$ cat config.mk
export PLATFORM = ihp-sg13g2
export DESIGN_NAME = ex_hazard_ctrl_flat
export DESIGN_NICKNAME = d
export VERILOG_FILES = /design/src/rtl/ex_hazard_ctrl_if.sv /design/src/rtl/ex_hazard_ctrl.sv /design/src/flat_wrapper.sv
export SDC_FILE = /design/constraint.sdc
export NUM_CORES = 1
export LEC_CHECK = 0
export ABC_AREA = 1
export BUFFER_PORTS_ARGS = -buffer_cell sg13g2_buf_1
export CAP_MARGIN = 10
export CORE_ASPECT_RATIO = 1.2
export CORE_MARGIN = 30
export CORE_UTILIZATION = 55
export DETAILED_ROUTE_END_ITERATION = 12
export GPL_TIMING_DRIVEN = 0
export MAX_ROUTING_LAYER = Metal4
export PLACE_DENSITY_LB_ADDON = 0.05
export REMOVE_ABC_BUFFERS = 1
export SKIP_CTS_REPAIR_TIMING = 1
export SLEW_MARGIN = 5
export SYNTH_ARGS = -nofsm -noshare
export SYNTH_HDL_FRONTEND = slang
export SYNTH_SLANG_ARGS = --single-unit
export TNS_END_PERCENT = 100
$ cat constraint.sdc
create_clock -name clk -period 5.1 [get_ports clk]
set_clock_uncertainty 0.15 [all_clocks]
set_input_delay 1.02 -clock clk [delete_from_list [all_inputs] [get_ports clk]]
set_output_delay 1.02 -clock clk [all_outputs]
set_load 0.03 [all_outputs]
$ cat src/rtl/ex_hazard_ctrl_if.sv
// Execute-stage hazard controller bundle: ID-stage operand info in, EX selects and IF/ID control out.
// Latency: none, plain signal bundle.
// Backpressure: stall_o/flush_o are the only flow-control signals; there is no ready path back into EX.
interface ex_hazard_ctrl_if #(
   parameter int REG_ADDR_W = 5,
   parameter int CNT_W      = 16
);
   logic                  id_valid_i;
   logic [REG_ADDR_W-1:0] id_rs1_i;
   logic [REG_ADDR_W-1:0] id_rs2_i;
   logic                  id_use_rs1_i;
   logic                  id_use_rs2_i;
   logic [REG_ADDR_W-1:0] id_rd_i;
   logic                  id_we_i;
   logic                  id_is_load_i;
   logic [2:0]            id_branch_sel_i;
   logic                  ex_isValid_i;
   logic [1:0]            A_sel;
   logic [1:0]            B_sel;
   logic [2:0]            Branch_sel;
   logic                  ex_valid_o;
   logic                  stall_o;
   logic                  flush_o;
   logic [CNT_W-1:0]      mispredict_cnt_o;
   logic [CNT_W-1:0]      stall_cnt_o;

   // Pipeline side: presents the ID instruction and EX's prediction result.
   modport master (
      output id_valid_i, id_rs1_i, id_rs2_i, id_use_rs1_i, id_use_rs2_i,
             id_rd_i, id_we_i, id_is_load_i, id_branch_sel_i, ex_isValid_i,
      input  A_sel, B_sel, Branch_sel, ex_valid_o, stall_o, flush_o,
             mispredict_cnt_o, stall_cnt_o
   );

   // Hazard controller side.
   modport slave (
      input  id_valid_i, id_rs1_i, id_rs2_i, id_use_rs1_i, id_use_rs2_i,
             id_rd_i, id_we_i, id_is_load_i, id_branch_sel_i, ex_isValid_i,
      output A_sel, B_sel, Branch_sel, ex_valid_o, stall_o, flush_o,
             mispredict_cnt_o, stall_cnt_o
   );
endinterface

$ cat src/rtl/ex_hazard_ctrl.sv
// Execute-stage hazard controller: forwarding selects, load-use stall, mispredict flush, perf counters.
// Latency: selects/ex_valid registered (1 cycle ID->EX); stall_o/flush_o combinational same cycle.
// Backpressure: load-use holds IF/ID for one cycle; a mispredict squashes IF/ID and costs two EX bubbles.
module ex_hazard_ctrl #(
   parameter int REG_ADDR_W = 5,
   parameter int CNT_W      = 16
)(
   input  logic            clk,
   input  logic            reset,
   ex_hazard_ctrl_if.slave hz_if
);

   typedef enum logic [1:0] {
      RUN      = 2'd0,
      LU_STALL = 2'd1,
      FLUSH    = 2'd2
   } state_t;

   // Operand mux encodings shared with the EX datapath.
   localparam logic [1:0]            SEL_RF  = 2'b00;
   localparam logic [1:0]            SEL_MEM = 2'b01;
   localparam logic [1:0]            SEL_WB  = 2'b10;
   localparam logic [REG_ADDR_W-1:0] REG_X0  = '0;
   localparam logic [CNT_W-1:0]      CNT_MAX = '1;
   localparam logic [CNT_W-1:0]      CNT_ONE = {{(CNT_W-1){1'b0}}, 1'b1};

   state_t                r_state;
   state_t                w_state_nxt;

   // EX tracking entry. Its occupant moves to MEM on the next edge, hence "Data_MEM" forwarding.
   logic                  r_ex_vld;
   logic                  r_ex_we;
   logic                  r_ex_ld;
   logic [REG_ADDR_W-1:0] r_ex_rd;

   // MEM tracking entry. Its occupant moves to WB on the next edge, hence "Data_WB" forwarding.
   // Only EX needs the load flag, and the WB occupant has already reached the register file by the
   // time a following instruction reads operands, so nothing beyond MEM is needed for selection.
   logic                  r_mem_vld;
   logic                  r_mem_we;
   logic [REG_ADDR_W-1:0] r_mem_rd;

   logic [1:0]            r_a_sel;
   logic [1:0]            r_b_sel;
   logic [2:0]            r_br_sel;
   logic [CNT_W-1:0]      r_mispredict_cnt;
   logic [CNT_W-1:0]      r_stall_cnt;

   logic                  w_ex_hit_a;
   logic                  w_ex_hit_b;
   logic                  w_mem_hit_a;
   logic                  w_mem_hit_b;
   logic                  w_load_use;
   logic                  w_mispredict;
   logic                  w_issue;
   logic                  w_stall;
   logic                  w_flush;
   logic [1:0]            w_a_sel;
   logic [1:0]            w_b_sel;

   // A used, non-x0 source matches a valid writing producer.
   assign w_ex_hit_a  = hz_if.id_use_rs1_i && (hz_if.id_rs1_i != REG_X0) &&
                        r_ex_vld && r_ex_we && (r_ex_rd == hz_if.id_rs1_i);
   assign w_ex_hit_b  = hz_if.id_use_rs2_i && (hz_if.id_rs2_i != REG_X0) &&
                        r_ex_vld && r_ex_we && (r_ex_rd == hz_if.id_rs2_i);
   assign w_mem_hit_a = hz_if.id_use_rs1_i && (hz_if.id_rs1_i != REG_X0) &&
                        r_mem_vld && r_mem_we && (r_mem_rd == hz_if.id_rs1_i);
   assign w_mem_hit_b = hz_if.id_use_rs2_i && (hz_if.id_rs2_i != REG_X0) &&
                        r_mem_vld && r_mem_we && (r_mem_rd == hz_if.id_rs2_i);

   // The nearer producer (currently in EX) holds the newest value, so it wins.
   assign w_a_sel = w_ex_hit_a ? SEL_MEM : (w_mem_hit_a ? SEL_WB : SEL_RF);
   assign w_b_sel = w_ex_hit_b ? SEL_MEM : (w_mem_hit_b ? SEL_WB : SEL_RF);

   // Load in EX feeding the ID instruction; only acted on in RUN (LU_STALL never re-detects).
   assign w_load_use   = hz_if.id_valid_i && r_ex_ld && (w_ex_hit_a || w_ex_hit_b);
   // EX's prediction flag is meaningless for a bubble.
   assign w_mispredict = r_ex_vld && !hz_if.ex_isValid_i;

   // State register.
   always_ff @(posedge clk) begin
      if (reset) r_state <= RUN;
      else       r_state <= w_state_nxt;
   end

   // Next state plus stall/flush/issue decisions; mispredict beats load-use beats issue, all gated by reset.
   always_comb begin
      w_state_nxt = r_state;
      w_stall     = 1'b0;
      w_flush     = 1'b0;
      w_issue     = 1'b0;
      if (!reset) begin
         if (w_mispredict) begin
            w_flush     = 1'b1;
            w_state_nxt = FLUSH;
         end else begin
            case (r_state)
               RUN: begin
                  if (w_load_use) begin
                     w_stall     = 1'b1;
                     w_state_nxt = LU_STALL;
                  end else begin
                     w_issue     = hz_if.id_valid_i;
                     w_state_nxt = RUN;
                  end
               end
               LU_STALL: begin
                  // The load has moved to MEM, so the held instruction now forwards from WB path.
                  w_issue     = hz_if.id_valid_i;
                  w_state_nxt = RUN;
               end
               FLUSH: begin
                  // ID holds a wrong-path instruction; drop it.
                  w_state_nxt = RUN;
               end
               default: w_state_nxt = RUN;
            endcase
         end
      end
   end

   // EX/MEM tracking and registered EX controls: issue from ID or insert a bubble.
   always_ff @(posedge clk) begin
      if (reset) begin
         r_ex_vld  <= 1'b0;
         r_ex_we   <= 1'b0;
         r_ex_ld   <= 1'b0;
         r_ex_rd   <= REG_X0;
         r_mem_vld <= 1'b0;
         r_mem_we  <= 1'b0;
         r_mem_rd  <= REG_X0;
         r_a_sel   <= SEL_RF;
         r_b_sel   <= SEL_RF;
         r_br_sel  <= 3'b000;
      end else begin
         r_mem_vld <= r_ex_vld;
         r_mem_we  <= r_ex_we;
         r_mem_rd  <= r_ex_rd;
         if (w_issue) begin
            r_ex_vld <= 1'b1;
            r_ex_we  <= hz_if.id_we_i;
            r_ex_ld  <= hz_if.id_is_load_i;
            r_ex_rd  <= hz_if.id_rd_i;
            r_a_sel  <= w_a_sel;
            r_b_sel  <= w_b_sel;
            r_br_sel <= hz_if.id_branch_sel_i;
         end else begin
            r_ex_vld <= 1'b0;
            r_ex_we  <= 1'b0;
            r_ex_ld  <= 1'b0;
            r_ex_rd  <= REG_X0;
            r_a_sel  <= SEL_RF;
            r_b_sel  <= SEL_RF;
            r_br_sel <= 3'b000;
         end
      end
   end

   // Saturating event counters for mispredict flushes and load-use stalls.
   always_ff @(posedge clk) begin
      if (reset) begin
         r_mispredict_cnt <= '0;
         r_stall_cnt      <= '0;
      end else begin
         if (w_flush && (r_mispredict_cnt != CNT_MAX))
            r_mispredict_cnt <= r_mispredict_cnt + CNT_ONE;
         if (w_stall && (r_stall_cnt != CNT_MAX))
            r_stall_cnt <= r_stall_cnt + CNT_ONE;
      end
   end

   assign hz_if.A_sel            = r_a_sel;
   assign hz_if.B_sel            = r_b_sel;
   assign hz_if.Branch_sel       = r_br_sel;
   assign hz_if.ex_valid_o       = r_ex_vld;
   assign hz_if.stall_o          = w_stall;
   assign hz_if.flush_o          = w_flush;
   assign hz_if.mispredict_cnt_o = r_mispredict_cnt;
   assign hz_if.stall_cnt_o      = r_stall_cnt;

endmodule

$ cat src/flat_wrapper.sv
// flat-port wrapper written by rule: the top's interface ports become plain ports
module ex_hazard_ctrl_flat 
#(
   parameter int REG_ADDR_W = 5,
   parameter int CNT_W      = 16
)
  (clk, reset, hz_if_id_valid_i, hz_if_id_rs1_i, hz_if_id_rs2_i, hz_if_id_use_rs1_i, hz_if_id_use_rs2_i, hz_if_id_rd_i, hz_if_id_we_i, hz_if_id_is_load_i, hz_if_id_branch_sel_i, hz_if_ex_isValid_i, hz_if_A_sel, hz_if_B_sel, hz_if_Branch_sel, hz_if_ex_valid_o, hz_if_stall_o, hz_if_flush_o, hz_if_mispredict_cnt_o, hz_if_stall_cnt_o);
  ex_hazard_ctrl_if #(.REG_ADDR_W(REG_ADDR_W), .CNT_W(CNT_W)) hz_if_i ();
  input  logic clk;
  input  logic reset;
  input wire logic [$bits(hz_if_i.id_valid_i)-1:0] hz_if_id_valid_i;
  input wire logic [$bits(hz_if_i.id_rs1_i)-1:0] hz_if_id_rs1_i;
  input wire logic [$bits(hz_if_i.id_rs2_i)-1:0] hz_if_id_rs2_i;
  input wire logic [$bits(hz_if_i.id_use_rs1_i)-1:0] hz_if_id_use_rs1_i;
  input wire logic [$bits(hz_if_i.id_use_rs2_i)-1:0] hz_if_id_use_rs2_i;
  input wire logic [$bits(hz_if_i.id_rd_i)-1:0] hz_if_id_rd_i;
  input wire logic [$bits(hz_if_i.id_we_i)-1:0] hz_if_id_we_i;
  input wire logic [$bits(hz_if_i.id_is_load_i)-1:0] hz_if_id_is_load_i;
  input wire logic [$bits(hz_if_i.id_branch_sel_i)-1:0] hz_if_id_branch_sel_i;
  input wire logic [$bits(hz_if_i.ex_isValid_i)-1:0] hz_if_ex_isValid_i;
  output wire logic [$bits(hz_if_i.A_sel)-1:0] hz_if_A_sel;
  output wire logic [$bits(hz_if_i.B_sel)-1:0] hz_if_B_sel;
  output wire logic [$bits(hz_if_i.Branch_sel)-1:0] hz_if_Branch_sel;
  output wire logic [$bits(hz_if_i.ex_valid_o)-1:0] hz_if_ex_valid_o;
  output wire logic [$bits(hz_if_i.stall_o)-1:0] hz_if_stall_o;
  output wire logic [$bits(hz_if_i.flush_o)-1:0] hz_if_flush_o;
  output wire logic [$bits(hz_if_i.mispredict_cnt_o)-1:0] hz_if_mispredict_cnt_o;
  output wire logic [$bits(hz_if_i.stall_cnt_o)-1:0] hz_if_stall_cnt_o;
  assign hz_if_i.id_valid_i = hz_if_id_valid_i;
  assign hz_if_i.id_rs1_i = hz_if_id_rs1_i;
  assign hz_if_i.id_rs2_i = hz_if_id_rs2_i;
  assign hz_if_i.id_use_rs1_i = hz_if_id_use_rs1_i;
  assign hz_if_i.id_use_rs2_i = hz_if_id_use_rs2_i;
  assign hz_if_i.id_rd_i = hz_if_id_rd_i;
  assign hz_if_i.id_we_i = hz_if_id_we_i;
  assign hz_if_i.id_is_load_i = hz_if_id_is_load_i;
  assign hz_if_i.id_branch_sel_i = hz_if_id_branch_sel_i;
  assign hz_if_i.ex_isValid_i = hz_if_ex_isValid_i;
  assign hz_if_A_sel = hz_if_i.A_sel;
  assign hz_if_B_sel = hz_if_i.B_sel;
  assign hz_if_Branch_sel = hz_if_i.Branch_sel;
  assign hz_if_ex_valid_o = hz_if_i.ex_valid_o;
  assign hz_if_stall_o = hz_if_i.stall_o;
  assign hz_if_flush_o = hz_if_i.flush_o;
  assign hz_if_mispredict_cnt_o = hz_if_i.mispredict_cnt_o;
  assign hz_if_stall_cnt_o = hz_if_i.stall_cnt_o;
  ex_hazard_ctrl #(.REG_ADDR_W(REG_ADDR_W), .CNT_W(CNT_W)) u_core (.clk(clk), .reset(reset), .hz_if(hz_if_i));
endmodule
* Yosys cells after proc, flatten, opt, wreduce, memory -nomap -nowiden *
Cells that the tools add are included.
Widths: inputs -> output; s select.

storage, ports and cells
  memories kept = 0
  bits in writable memories = 0
  latch bits = 0
  ROM bits = 0
  input bits = 26
  word-level logic and storage cells = 73
  bits in registers = 56
  output and inout bits = 42

operators by class
  reductions and logical operators = 28
  add/subtract/negate cells = 2
  magnitude comparators = 0
  mux-type cells = 18
  div/mod/pow operators = 0
  eq/ne operators = 7
  multipliers = 0
  bitwise logic cells = 2
  shifts and indexed selects = 0

operators with widths
  cell                   count
  $add 16x1->16 const B  2
  $ne 16x16->1 const B   2
  $eq 5x5->1             4
  $logic_and 1x1->1      19
  $mux 1                 14
  $reduce_bool 5->1      2
  $reduce_or 3->1        3
  $mux 2                 3
  $eq 2x1->1 const B     1
  $logic_not 2->1        1
  $not 1->1              2
  $pmux 1 s2             1
  $reduce_or 2->1        1
  $logic_not 1->1        1
  $logic_or 1x1->1       1

* Logic depth before layout (Yosys ltp) *
Gate-level depths: netlist of run 1.

  depth after elaboration = 13
  depth in mapped cells = 15
  depth with buffers taken out = 15

* Least setup slack after synthesis of run 1 *
Ideal clock, no wire load.

  kind = in2out
  start point = input hz_if_id_rs2_i[1]
  end point = output hz_if_stall_o
  required time = 3.930 ns
  buffers on the path = 1
  data arrival time = 1.861 ns
  stages = 8
  setup slack = 2.069 ns
  cell sequence = inv_1 nor2_1 nor4_1 nand4_1 nand2_1 nand3_1 buf_1 inv_1

on the way
  cells in the longest elaborated chain, start to end = 11
  elaborated cells between the ends (all ways) = 12
  classes of those cells = eq/ne (1); mux (4); reduce/logical (7)

ends and longest elaborated chain
  element                         RTL line              text
  start, declared                 flat_wrapper.sv:13    input wire logic [$bits(hz_if_i.id_rs2_i)-1:0] hz_if_id_rs2_i;
  $reduce_bool 5->1               ex_hazard_ctrl.sv:64  assign w_ex_hit_b = hz_if.id_use_rs2_i && (hz_if.id_rs2_i != REG_X0) &&
  $logic_and 1x1->1 (2 in a row)  ex_hazard_ctrl.sv:64
  $logic_and 1x1->1               ex_hazard_ctrl.sv:65  r_ex_vld && r_ex_we && (r_ex_rd == hz_if.id_rs2_i);
  $logic_and 1x1->1 (*)           ex_hazard_ctrl.sv:65
  $logic_or 1x1->1 (*)            ex_hazard_ctrl.sv:76  assign w_load_use = hz_if.id_valid_i && r_ex_ld && (w_ex_hit_a || w_ex_hit_b);
  $logic_and 1x1->1 (*)           ex_hazard_ctrl.sv:76
  $mux 1 (*)                      ex_hazard_ctrl.sv:99  if (w_load_use) begin
  $mux 1 (*)                      ex_hazard_ctrl.sv:97  case (r_state)
  $mux 1 (*)                      ex_hazard_ctrl.sv:93  if (w_mispredict) begin
  $mux 1 (*)                      ex_hazard_ctrl.sv:92  if (!reset) begin
  end, declared                   flat_wrapper.sv:25    output wire logic [$bits(hz_if_i.stall_o)-1:0] hz_if_stall_o;

Every way passes the cells marked *; elsewhere a longest branch is shown, timed or not.

* Worst setup path after layout of run 1 *
  start point = input hz_if_id_rs1_i[4]
  end point = output hz_if_stall_o

on the way
  cells in the longest elaborated chain, start to end = 11
  elaborated cells between the ends (all ways) = 12
  classes of those cells = eq/ne (1); mux (4); reduce/logical (7)

ends and longest elaborated chain
  element                         RTL line              text
  start, declared                 flat_wrapper.sv:12    input wire logic [$bits(hz_if_i.id_rs1_i)-1:0] hz_if_id_rs1_i;
  $reduce_bool 5->1               ex_hazard_ctrl.sv:62  assign w_ex_hit_a = hz_if.id_use_rs1_i && (hz_if.id_rs1_i != REG_X0) &&
  $logic_and 1x1->1 (2 in a row)  ex_hazard_ctrl.sv:62
  $logic_and 1x1->1               ex_hazard_ctrl.sv:63  r_ex_vld && r_ex_we && (r_ex_rd == hz_if.id_rs1_i);
  $logic_and 1x1->1 (*)           ex_hazard_ctrl.sv:63
  $logic_or 1x1->1 (*)            ex_hazard_ctrl.sv:76
  $logic_and 1x1->1 (*)           ex_hazard_ctrl.sv:76
  $mux 1 (*)                      ex_hazard_ctrl.sv:99
  $mux 1 (*)                      ex_hazard_ctrl.sv:97
  $mux 1 (*)                      ex_hazard_ctrl.sv:93
  $mux 1 (*)                      ex_hazard_ctrl.sv:92

Marked as above.

==> results of run 1 <==
## cell usage in the layout (no fill, tap or decap), types with 5 or more instances in the layout
cell and n:
a21oi_1 23, nand4_1 7, nor2b_1 22, buf_4 9, nand2_1 50, nand2b_1 6, nor3_1 11, xnor2_1 10
a21oi_2 5, tiehi 56, nand3_1 19, nor2_1 34, dfrbpq_1 56, nand2_2 7, inv_1 37, buf_1 82
xor2_1 11
## logic make-up after synthesis
family	count (synthesis)	synth area share, %
buffers and inverters	47	6.440
AO/OA/AOI/OAI	34	6.509
AND/OR/NAND/NOR	174	28.74
XOR/XNOR	21	5.817
flip-flops	56	52.35
other	1	0.1385
## layout make-up
type / count / area (um2)
fillers: 499 / 3163
clock buffers: 9 / 130.6
flip-flops and latches: 56 / 2743
repair buffers: 82 / 595.1
inverters: 38 / 208.7
multi-input cells: 229 / 2152
tie cells: 56 / 406.4
## how the worst max path moves through the flow
stage | start | to | cells after the start
2_1_floorplan | hz_if_id_rs2_i[1] | hz_if_stall_o | 7
3_3_place_gp | hz_if_id_rs1_i[4] | hz_if_stall_o | 8
3_5_place_dp | hz_if_id_rs1_i[4] | hz_if_stall_o | 8
4_1_cts | hz_if_id_rs1_i[4] | hz_if_stall_o | 8
5_1_grt | hz_if_id_rs1_i[4] | hz_if_stall_o | 8
6_report | hz_if_id_rs1_i[4] | hz_if_stall_o | 8
## per-layer routing
layer	vias up	track usage, %	part of all wire (%)
Metal4	0	0	1.7
Metal1	1326	-	-
Metal2	976	15.20	58
Metal5	-	-	0
Metal3	37	7.921	40
## worst register-to-register path: cells and delay by family (launching register included)
kind | cells | stage delay [ns]
buffers and inverters | 2 | 0.40
and+or+nand+nor | 10 | 1.44
DFF | 1 | 0.22
## per-stage QoR
step                area (um2)  cells  utilization (%)
detailed placement        6105    461            64.96
CTS                       6236    470            66.35
global placement          5997    446            63.80
global route              6236    470            66.35
finish                    6236    470            66.35
floorplan                 5510    379                -
## power by group
part / internal [mW] / total [mW] / switching [mW]
Combinational: 0.0136 / 0.0368 / 0.0231
Sequential: 0.599 / 0.601 / 0.00247
Clock: 0.0651 / 0.151 / 0.0860
## flip-flops by register name, indices dropped and copies added (netlist names)
| name | flops |
|---|---|
| u_core.r_ex_ld | 1 |
| u_core.r_state | 2 |
| u_core.hz_if.B_sel | 2 |
| u_core.r_mem_rd | 5 |
| u_core.r_ex_rd | 5 |
| u_core.hz_if.mispredict_cnt_o | 16 |
| u_core.r_mem_we | 1 |
| u_core.hz_if.ex_valid_o | 1 |
| u_core.hz_if.A_sel | 2 |
| u_core.hz_if.stall_cnt_o | 16 |
| u_core.r_mem_vld | 1 |
| u_core.hz_if.Branch_sel | 3 |
| u_core.r_ex_we | 1 |
==> metrics.md, run 1 <==
| Metric | Value |
|---|---|
| Outcome | `finished clean` |
| CTS Root Buffer Type | `buf_4` |
| Syn Inst Count | `333` |
| Sequential-to-total area share from yosys stat | `52.35%` |
| TritonCTS clock tree | `built` |
| Max Freq | `273.6 MHz` |
| Max_cap viols | `0` |
| Seq cells post-synth | `56` |
| Hold Slack | `0.1456 ns` |
| RSZ-0062 raised after global routing | `no` |
| Die height | `166.9 um` |
| Mapped Area | `0.005240 mm2` |
| Peak fanout along the critical path | `8` |
| Setup crit end kind | `output port` |
| Pins Over Slew Limit | `0` |
| Layout area overhead | `19.01%` |
| CP arrival | `2.48 ns` |
| First-pass GRT wire length | `15590 um` |
| Initial antenna violation count | `0` |
| R2r setup slk | `2.78 ns` |
| Hold Path End | `u_core.r_mem_we` |
| Tot GR Track Use | `7.724%` |
| Worst Path Buf+Inv | `3` |
| Fin. Hold Viols | `0` |
| Final wirelength | `9974 um` |
| CP delay by family, top | `simple AND/OR/NAND/NOR gates` |
| Overflow after GRT | `0` |
| DIE WIDTH | `149.1 um` |
| Slowest CP cell | `nand3_1` |
| Buffers on Ports | `67` |
| H-Tree Depth | `3` |
| RePlAce Congestion | `0.6233` |
| Metal3 WL | `4004 um` |
| Metal4 WL | `170 um` |
| # clock sinks | `56` |
| Pre-CTS setup slack | `1.423 ns` |
| Most common cell in the netlist | `dfrbpq_1` |
| Cell Pwr Density | `126.5 mW/mm2` |
| Hold path cells | `2` |
| Nets@finish | `498` |
| R2R Path End | `u_core.hz_if.mispredict_cnt_o[4]` |
| Setup CP Type | `input port to output port` |
| Routed Antenna Nets | `0` |
| Critical Path Start Type | `input port` |
| DRT Pass-1 Iters | `4` |
| Largest net degree at the start of global routing | `9` |
| PnR Total Power | `789.1 uW` |
| Final setup violation count | `0` |
| # DRC | `0` |
| Leakage | `214.5 nW` |
| Slew @ Worst Pin | `0.3189 ns` |
| CP cell instances | `buf_1 > xor2_1 > nor4_1 > nand3_1 > nand2_1 > nand3_1 > inv_1 > buf_1` |
| HPWL after DPL | `8306 um` |
| Worst R2R Start | `u_core.hz_if.mispredict_cnt_o[0]` |
| Metal2 wire length | `5800 um` |
| IO Count | `68` |
| Slew headroom | `87.28%` |
| Period utilization | `71.66%` |
| Inserted Diodes | `0` |
| CP max stage delay | `0.28 ns` |
| Final min period | `3.655 ns` |
| Clock Latency Late Sink | `0.23 ns` |
| Routed vias/inst | `4.977` |
| Max-fanout violation count | `0` |
| Area contributors post-synth | `dfrbpq_1 52%, nand2_1 6.9%, nor2_1 4.7%` |
| Cell variety after synth | `33` |
| Reg2Reg Depth | `12` |
| Core box area | `0.009399 mm2` |
| Clock Path Buffers | `2` |
| Largest area contributor in the netlist | `dfrbpq_1` |
| Starting DRT DRC Count | `118` |
| Maximum vdd drop | `0.9303 mV` |
| Critical Path RT | `3.93 ns` |
| Fraction of layout instances using a drive strength above 1 | `6.596%` |
| Hold WC Path Type | `flop to flop` |
| WL per Instance | `21.22 um` |
| Fin worst setup slack | `1.445 ns` |
| Via count | `2339` |
| Tapcell Cnt | `0` |
| Most common flop cell mapped by yosys | `dfrbpq_1` |
| Num CTS Buffers | `9` |
| Most frequent cells after synthesis | `56 x dfrbpq_1, 50 x nand2_1, 37 x inv_1` |
| Row cnt | `28` |
| Synth warnings | `1` |
| Synth Area per Inst | `15.74 um2` |
| Clock transition at path regs | `0.05 ns` |
| Fin Setup TNS | `0 ns` |
| Synth top area share | `52.35%` |
| Hold Path Origin | `u_core.r_ex_we` |
| Die area | `0.02489 mm2` |
| Vias in the first global route | `2345` |
| Starting Density | `55.75%` |
Note: power is estimated with default switching activity, not from simulation.
==> run 2: changes to the inputs <==
- ABC_AREA: 1 -> 0
- CORE_UTILIZATION: 55 -> 50
- clock period: 5.1 -> 3.2 ns (I/O delays scaled with it)
==> metrics.md, run 2 <==
| Metric | Value |
|---|---|
| Fill count | `564 (was 499)` |
| Largest area contributor in the netlist | `dfrbpq_1 (unchanged)` |
| # clock sinks | `56 (unchanged)` |
| CP arrival | `1.94 ns (was 2.48 ns)` |
| R2r setup slk | `1.26 ns (was 2.78 ns)` |
| Reg power frac | `75.9% (was 76.2%)` |
| Max-fanout violation count | `0 (unchanged)` |
| PnR Total Power | `1.261 mW (was 789.1 uW)` |
| Die area | `0.02673 mm2 (was 0.02489 mm2)` |
| Starting Density | `51.76% (was 55.75%)` |
| Worst Path Buf+Inv | `4 (was 3)` |
| Cell Pwr Density | `197.6 mW/mm2 (was 126.5 mW/mm2)` |
| Synth top area share | `51.39% (was 52.35%)` |
| Final std cells w/o fill | `456 (was 470)` |
| Dpl cells | `447 (was 461)` |
| Multiplexer share of the synthesized area | `4.759% (was 0%)` |
| Tapcell Cnt | `0 (unchanged)` |
| Hold Path End | `u_core.hz_if.A_sel[1] (was u_core.r_mem_we)` |
| Tot GR Track Use | `7.808% (was 7.724%)` |
| Post-synthesis xor/xnor area fraction | `6.254% (was 5.817%)` |
| Routed vias/inst | `5.221 (was 4.977)` |
| Final wirelength | `10700 um (was 9974 um)` |
| Placed cell area | `0.006254 mm2 (was 0.006105 mm2)` |
| TritonCTS clock tree | `built (unchanged)` |
| Syn Inst Count | `319 (was 333)` |
| CP Launch Point | `hz_if_id_rs2_i[3] (was hz_if_id_rs1_i[4])` |
| Most frequent cells after synthesis | `56 x dfrbpq_1, 42 x nor2_1, 28 x inv_1 (was 56 x dfrbpq_1, 50 x nand2_1, 37 x inv_1)` |
| Post-synthesis compound-gate area fraction | `5.200% (was 6.509%)` |
| Pint | `1.078 mW (was 677.4 uW)` |
| Max Freq | `366.7 MHz` |
| Max_cap viols | `0 (unchanged)` |
| Final min period | `2.727 ns` |
| Starting DRT DRC Count | `157 (was 118)` |
| Combinational power share | `4.8% (was 4.7%)` |
| R2R Path End | `u_core.r_ex_rd[4] (was u_core.hz_if.mispredict_cnt_o[4])` |
| Sw frac | `14.54% (was 14.14%)` |
| Mapped Area | `0.005338 mm2 (was 0.005240 mm2)` |
| Fin worst setup slack | `0.4727 ns (was 1.445 ns)` |
| First-pass GRT wire length | `17170 um (was 15590 um)` |
| IO Count | `68 (unchanged)` |
| Peak fanout along the critical path | `8 (unchanged)` |
| RePlAce Congestion | `0.6491 (was 0.6233)` |
| DRT Pass-1 Iters | `4 (unchanged)` |
| Critical Path RT | `2.41 ns (was 3.93 ns)` |
| CTS Root Buffer Type | `buf_4 (unchanged)` |
| Period utilization | `85.23%` |
| Worst R2R Start | `u_core.r_ex_rd[1] (was u_core.hz_if.mispredict_cnt_o[0])` |
| Initial antenna violation count | `0 (unchanged)` |
| # DRC | `0 (unchanged)` |
| Clock transition at path regs | `0.05 ns (about the same)` |
| Setup CP Type | `input port to output port (unchanged)` |
| Main combinational cell family by area after synthesis | `simple AND/OR/NAND/NOR gates (unchanged)` |
| Clock Path Buffers | `2 (unchanged)` |
| Clock Latency Late Sink | `0.23 ns (about the same)` |
| Routed Antenna Nets | `0 (unchanged)` |
| Sw power | `183.4 uW (was 111.6 uW)` |
| Fraction of layout instances using a drive strength above 1 | `3.509% (was 6.596%)` |
| Nets@finish | `484 (was 498)` |
| CP cell instances | `buf_1 > nor4_1 > a221oi_1 > a22oi_1 > buf_1 > buf_1 > nor2_1 > buf_1 (was buf_1 > xor2_1 > nor4_1 > nand3_1 > nand2_1 > nand3_1 > inv_1 > buf_1)` |
| Row cnt | `29 (was 28)` |
| H-Tree Depth | `3 (unchanged)` |
| RSZ-0062 raised after global routing | `no (unchanged)` |
| Die height | `173.2 um (was 166.9 um)` |
| Maximum vdd drop | `2.146 mV (was 0.9303 mV)` |
| Layout area overhead | `19.61% (was 19.01%)` |
| DIE WIDTH | `154.3 um (was 149.1 um)` |
| Fin. Hold Viols | `0 (unchanged)` |
| Hold WC Path Type | `flop to flop (unchanged)` |
| Leakage | `262.8 nW (was 214.5 nW)` |
| Simple-gate share of the synthesized area | `27.53% (was 28.74%)` |
| Sequential-to-total area share from yosys stat | `51.39% (was 52.35%)` |
| WL per Instance | `23.47 um (was 21.22 um)` |
| Pins Over Slew Limit | `0 (unchanged)` |
| Setup crit end kind | `output port (unchanged)` |
| Inserted Diodes | `0 (unchanged)` |
| Overflow after GRT | `0 (unchanged)` |
| Fin area | `0.006385 mm2 (was 0.006236 mm2)` |
| Most common cell in the netlist | `dfrbpq_1 (unchanged)` |
| Most common flop cell mapped by yosys | `dfrbpq_1 (unchanged)` |
| Hold Slack | `0.1457 ns (was 0.1456 ns)` |
| Final setup violation count | `0 (unchanged)` |
| Slew @ Worst Pin | `0.3823 ns (was 0.3189 ns)` |
| HPWL after DPL | `8864 um (was 8306 um)` |
| Num CTS Buffers | `9 (unchanged)` |
| Via count | `2381 (was 2339)` |
| Core box area | `0.01031 mm2 (was 0.009399 mm2)` |
| Synth Area per Inst | `16.73 um2 (was 15.74 um2)` |
| Reg2Reg Depth | `9 (was 12)` |
| Commonest non-fill, non-tap cell in the layout | `buf_1 (unchanged)` |
| Hold path cells | `2 (unchanged)` |
| Crit-path most repeated cell | `buf_1` |
| Buffers on Ports | `67 (unchanged)` |
| Hold Path Origin | `u_core.r_mem_vld (was u_core.r_ex_we)` |
| CP max stage delay | `0.25 ns (was 0.28 ns)` |
| Clock power share | `19.3% (was 19.2%)` |
| CP delay by family, top | `buffers and inverters (was simple AND/OR/NAND/NOR gates)` |
| Fin util | `61.91% (was 66.35%)` |
| Vias in the first global route | `2551 (was 2345)` |
| Synth warnings | `1 (unchanged)` |
| Critical Path Start Type | `input port (unchanged)` |
| Pre-CTS setup slack | `0.4542 ns (was 1.423 ns)` |
| Slew headroom | `84.75% (was 87.28%)` |
| Fin Setup TNS | `0 ns (unchanged)` |
| Largest net degree at the start of global routing | `9 (unchanged)` |
| Slowest CP cell | `nor4_1 (was nand3_1)` |
| Cell variety after synth | `30 (was 33)` |
| Seq cells post-synth | `56 (unchanged)` |
| Area contributors post-synth | `dfrbpq_1 51%, nor2_1 5.7%, mux2_1 4.8% (was dfrbpq_1 52%, nand2_1 6.9%, nor2_1 4.7%)` |
| Outcome | `finished clean (unchanged)` |
| Leading cell types in the layout, fill and taps excluded | `85 x buf_1, 56 x dfrbpq_1, 56 x tiehi (was 82 x buf_1, 56 x dfrbpq_1, 56 x tiehi)` |
run 2: cell count changes after synthesis, sizes merged, moves of 5 or more:
cell	previous run	this run
nand2	57	16
a21oi	28	11
mux2	0	14
nor4	4	16
inv	38	28
o21ai	4	12
nand3	19	12
or3	1	7
and4	0	5
nor2	37	42
run 2: worst register-to-register path, stage delays in order, from the launching register on:
cell and delay, ns:
dfrbpq_1 0.24, xor2_1 0.13, nor4_1 0.22, a22oi_1 0.22, buf_1 0.15, buf_1 0.16
o21ai_1 0.11, buf_1 0.18, buf_1 0.19, nor2_1 0.07
run 2: layer usage:
layer	global-route usage [%]	routed length, um	up-vias	share of wire, %
Metal1	-	-	1353	-
Metal2	15.58	6408	993	60
Metal3	7.838	4130	35	39
Metal4	0	165	0	1.5
Metal5	-	0	-	0
run 2: power groups by stage:
stage,logic (mW),clock network [mW],registers [mW]
after CTS,0.0599,0.256,0.957
after floorplan,0.0296,0,0.972
final,0.0608,0.243,0.957
after global routing,0.0695,0.279,0.956
after detailed placement,0.0596,0,0.971
after global placement,0.0548,0,0.971
run 2: area by class of cell:
class,instances,area (um2),area share [%]
Clock buffer,9,130.6,2.046
Inverter,28,152.4,2.387
Multi-Input combinational cell,222,2335,36.57
Sequential cell,56,2743,42.97
Tie cell,56,406.4,6.365
Timing Repair Buffer,85,616.9,9.662
run 2: cell families after synthesis:
logic type	count (synthesis)
AOI/OAI and AO/OA	28
other	1
buffers and inverters	40
muxes	14
and+or+nand+nor	157
DFF	56
xor gates and xnor gates	23
run 2: worst max-delay path by stage:
stage	endpoint	slack, ns	cells after the start
floorplan	hz_if_stall_o	0.74	4
global placement	u_core.hz_if.B_sel[1]	0.23	6
detailed placement	hz_if_stall_o	0.45	8
CTS	hz_if_stall_o	0.45	8
global route	hz_if_stall_o	0.30	8
finish	hz_if_stall_o	0.47	8
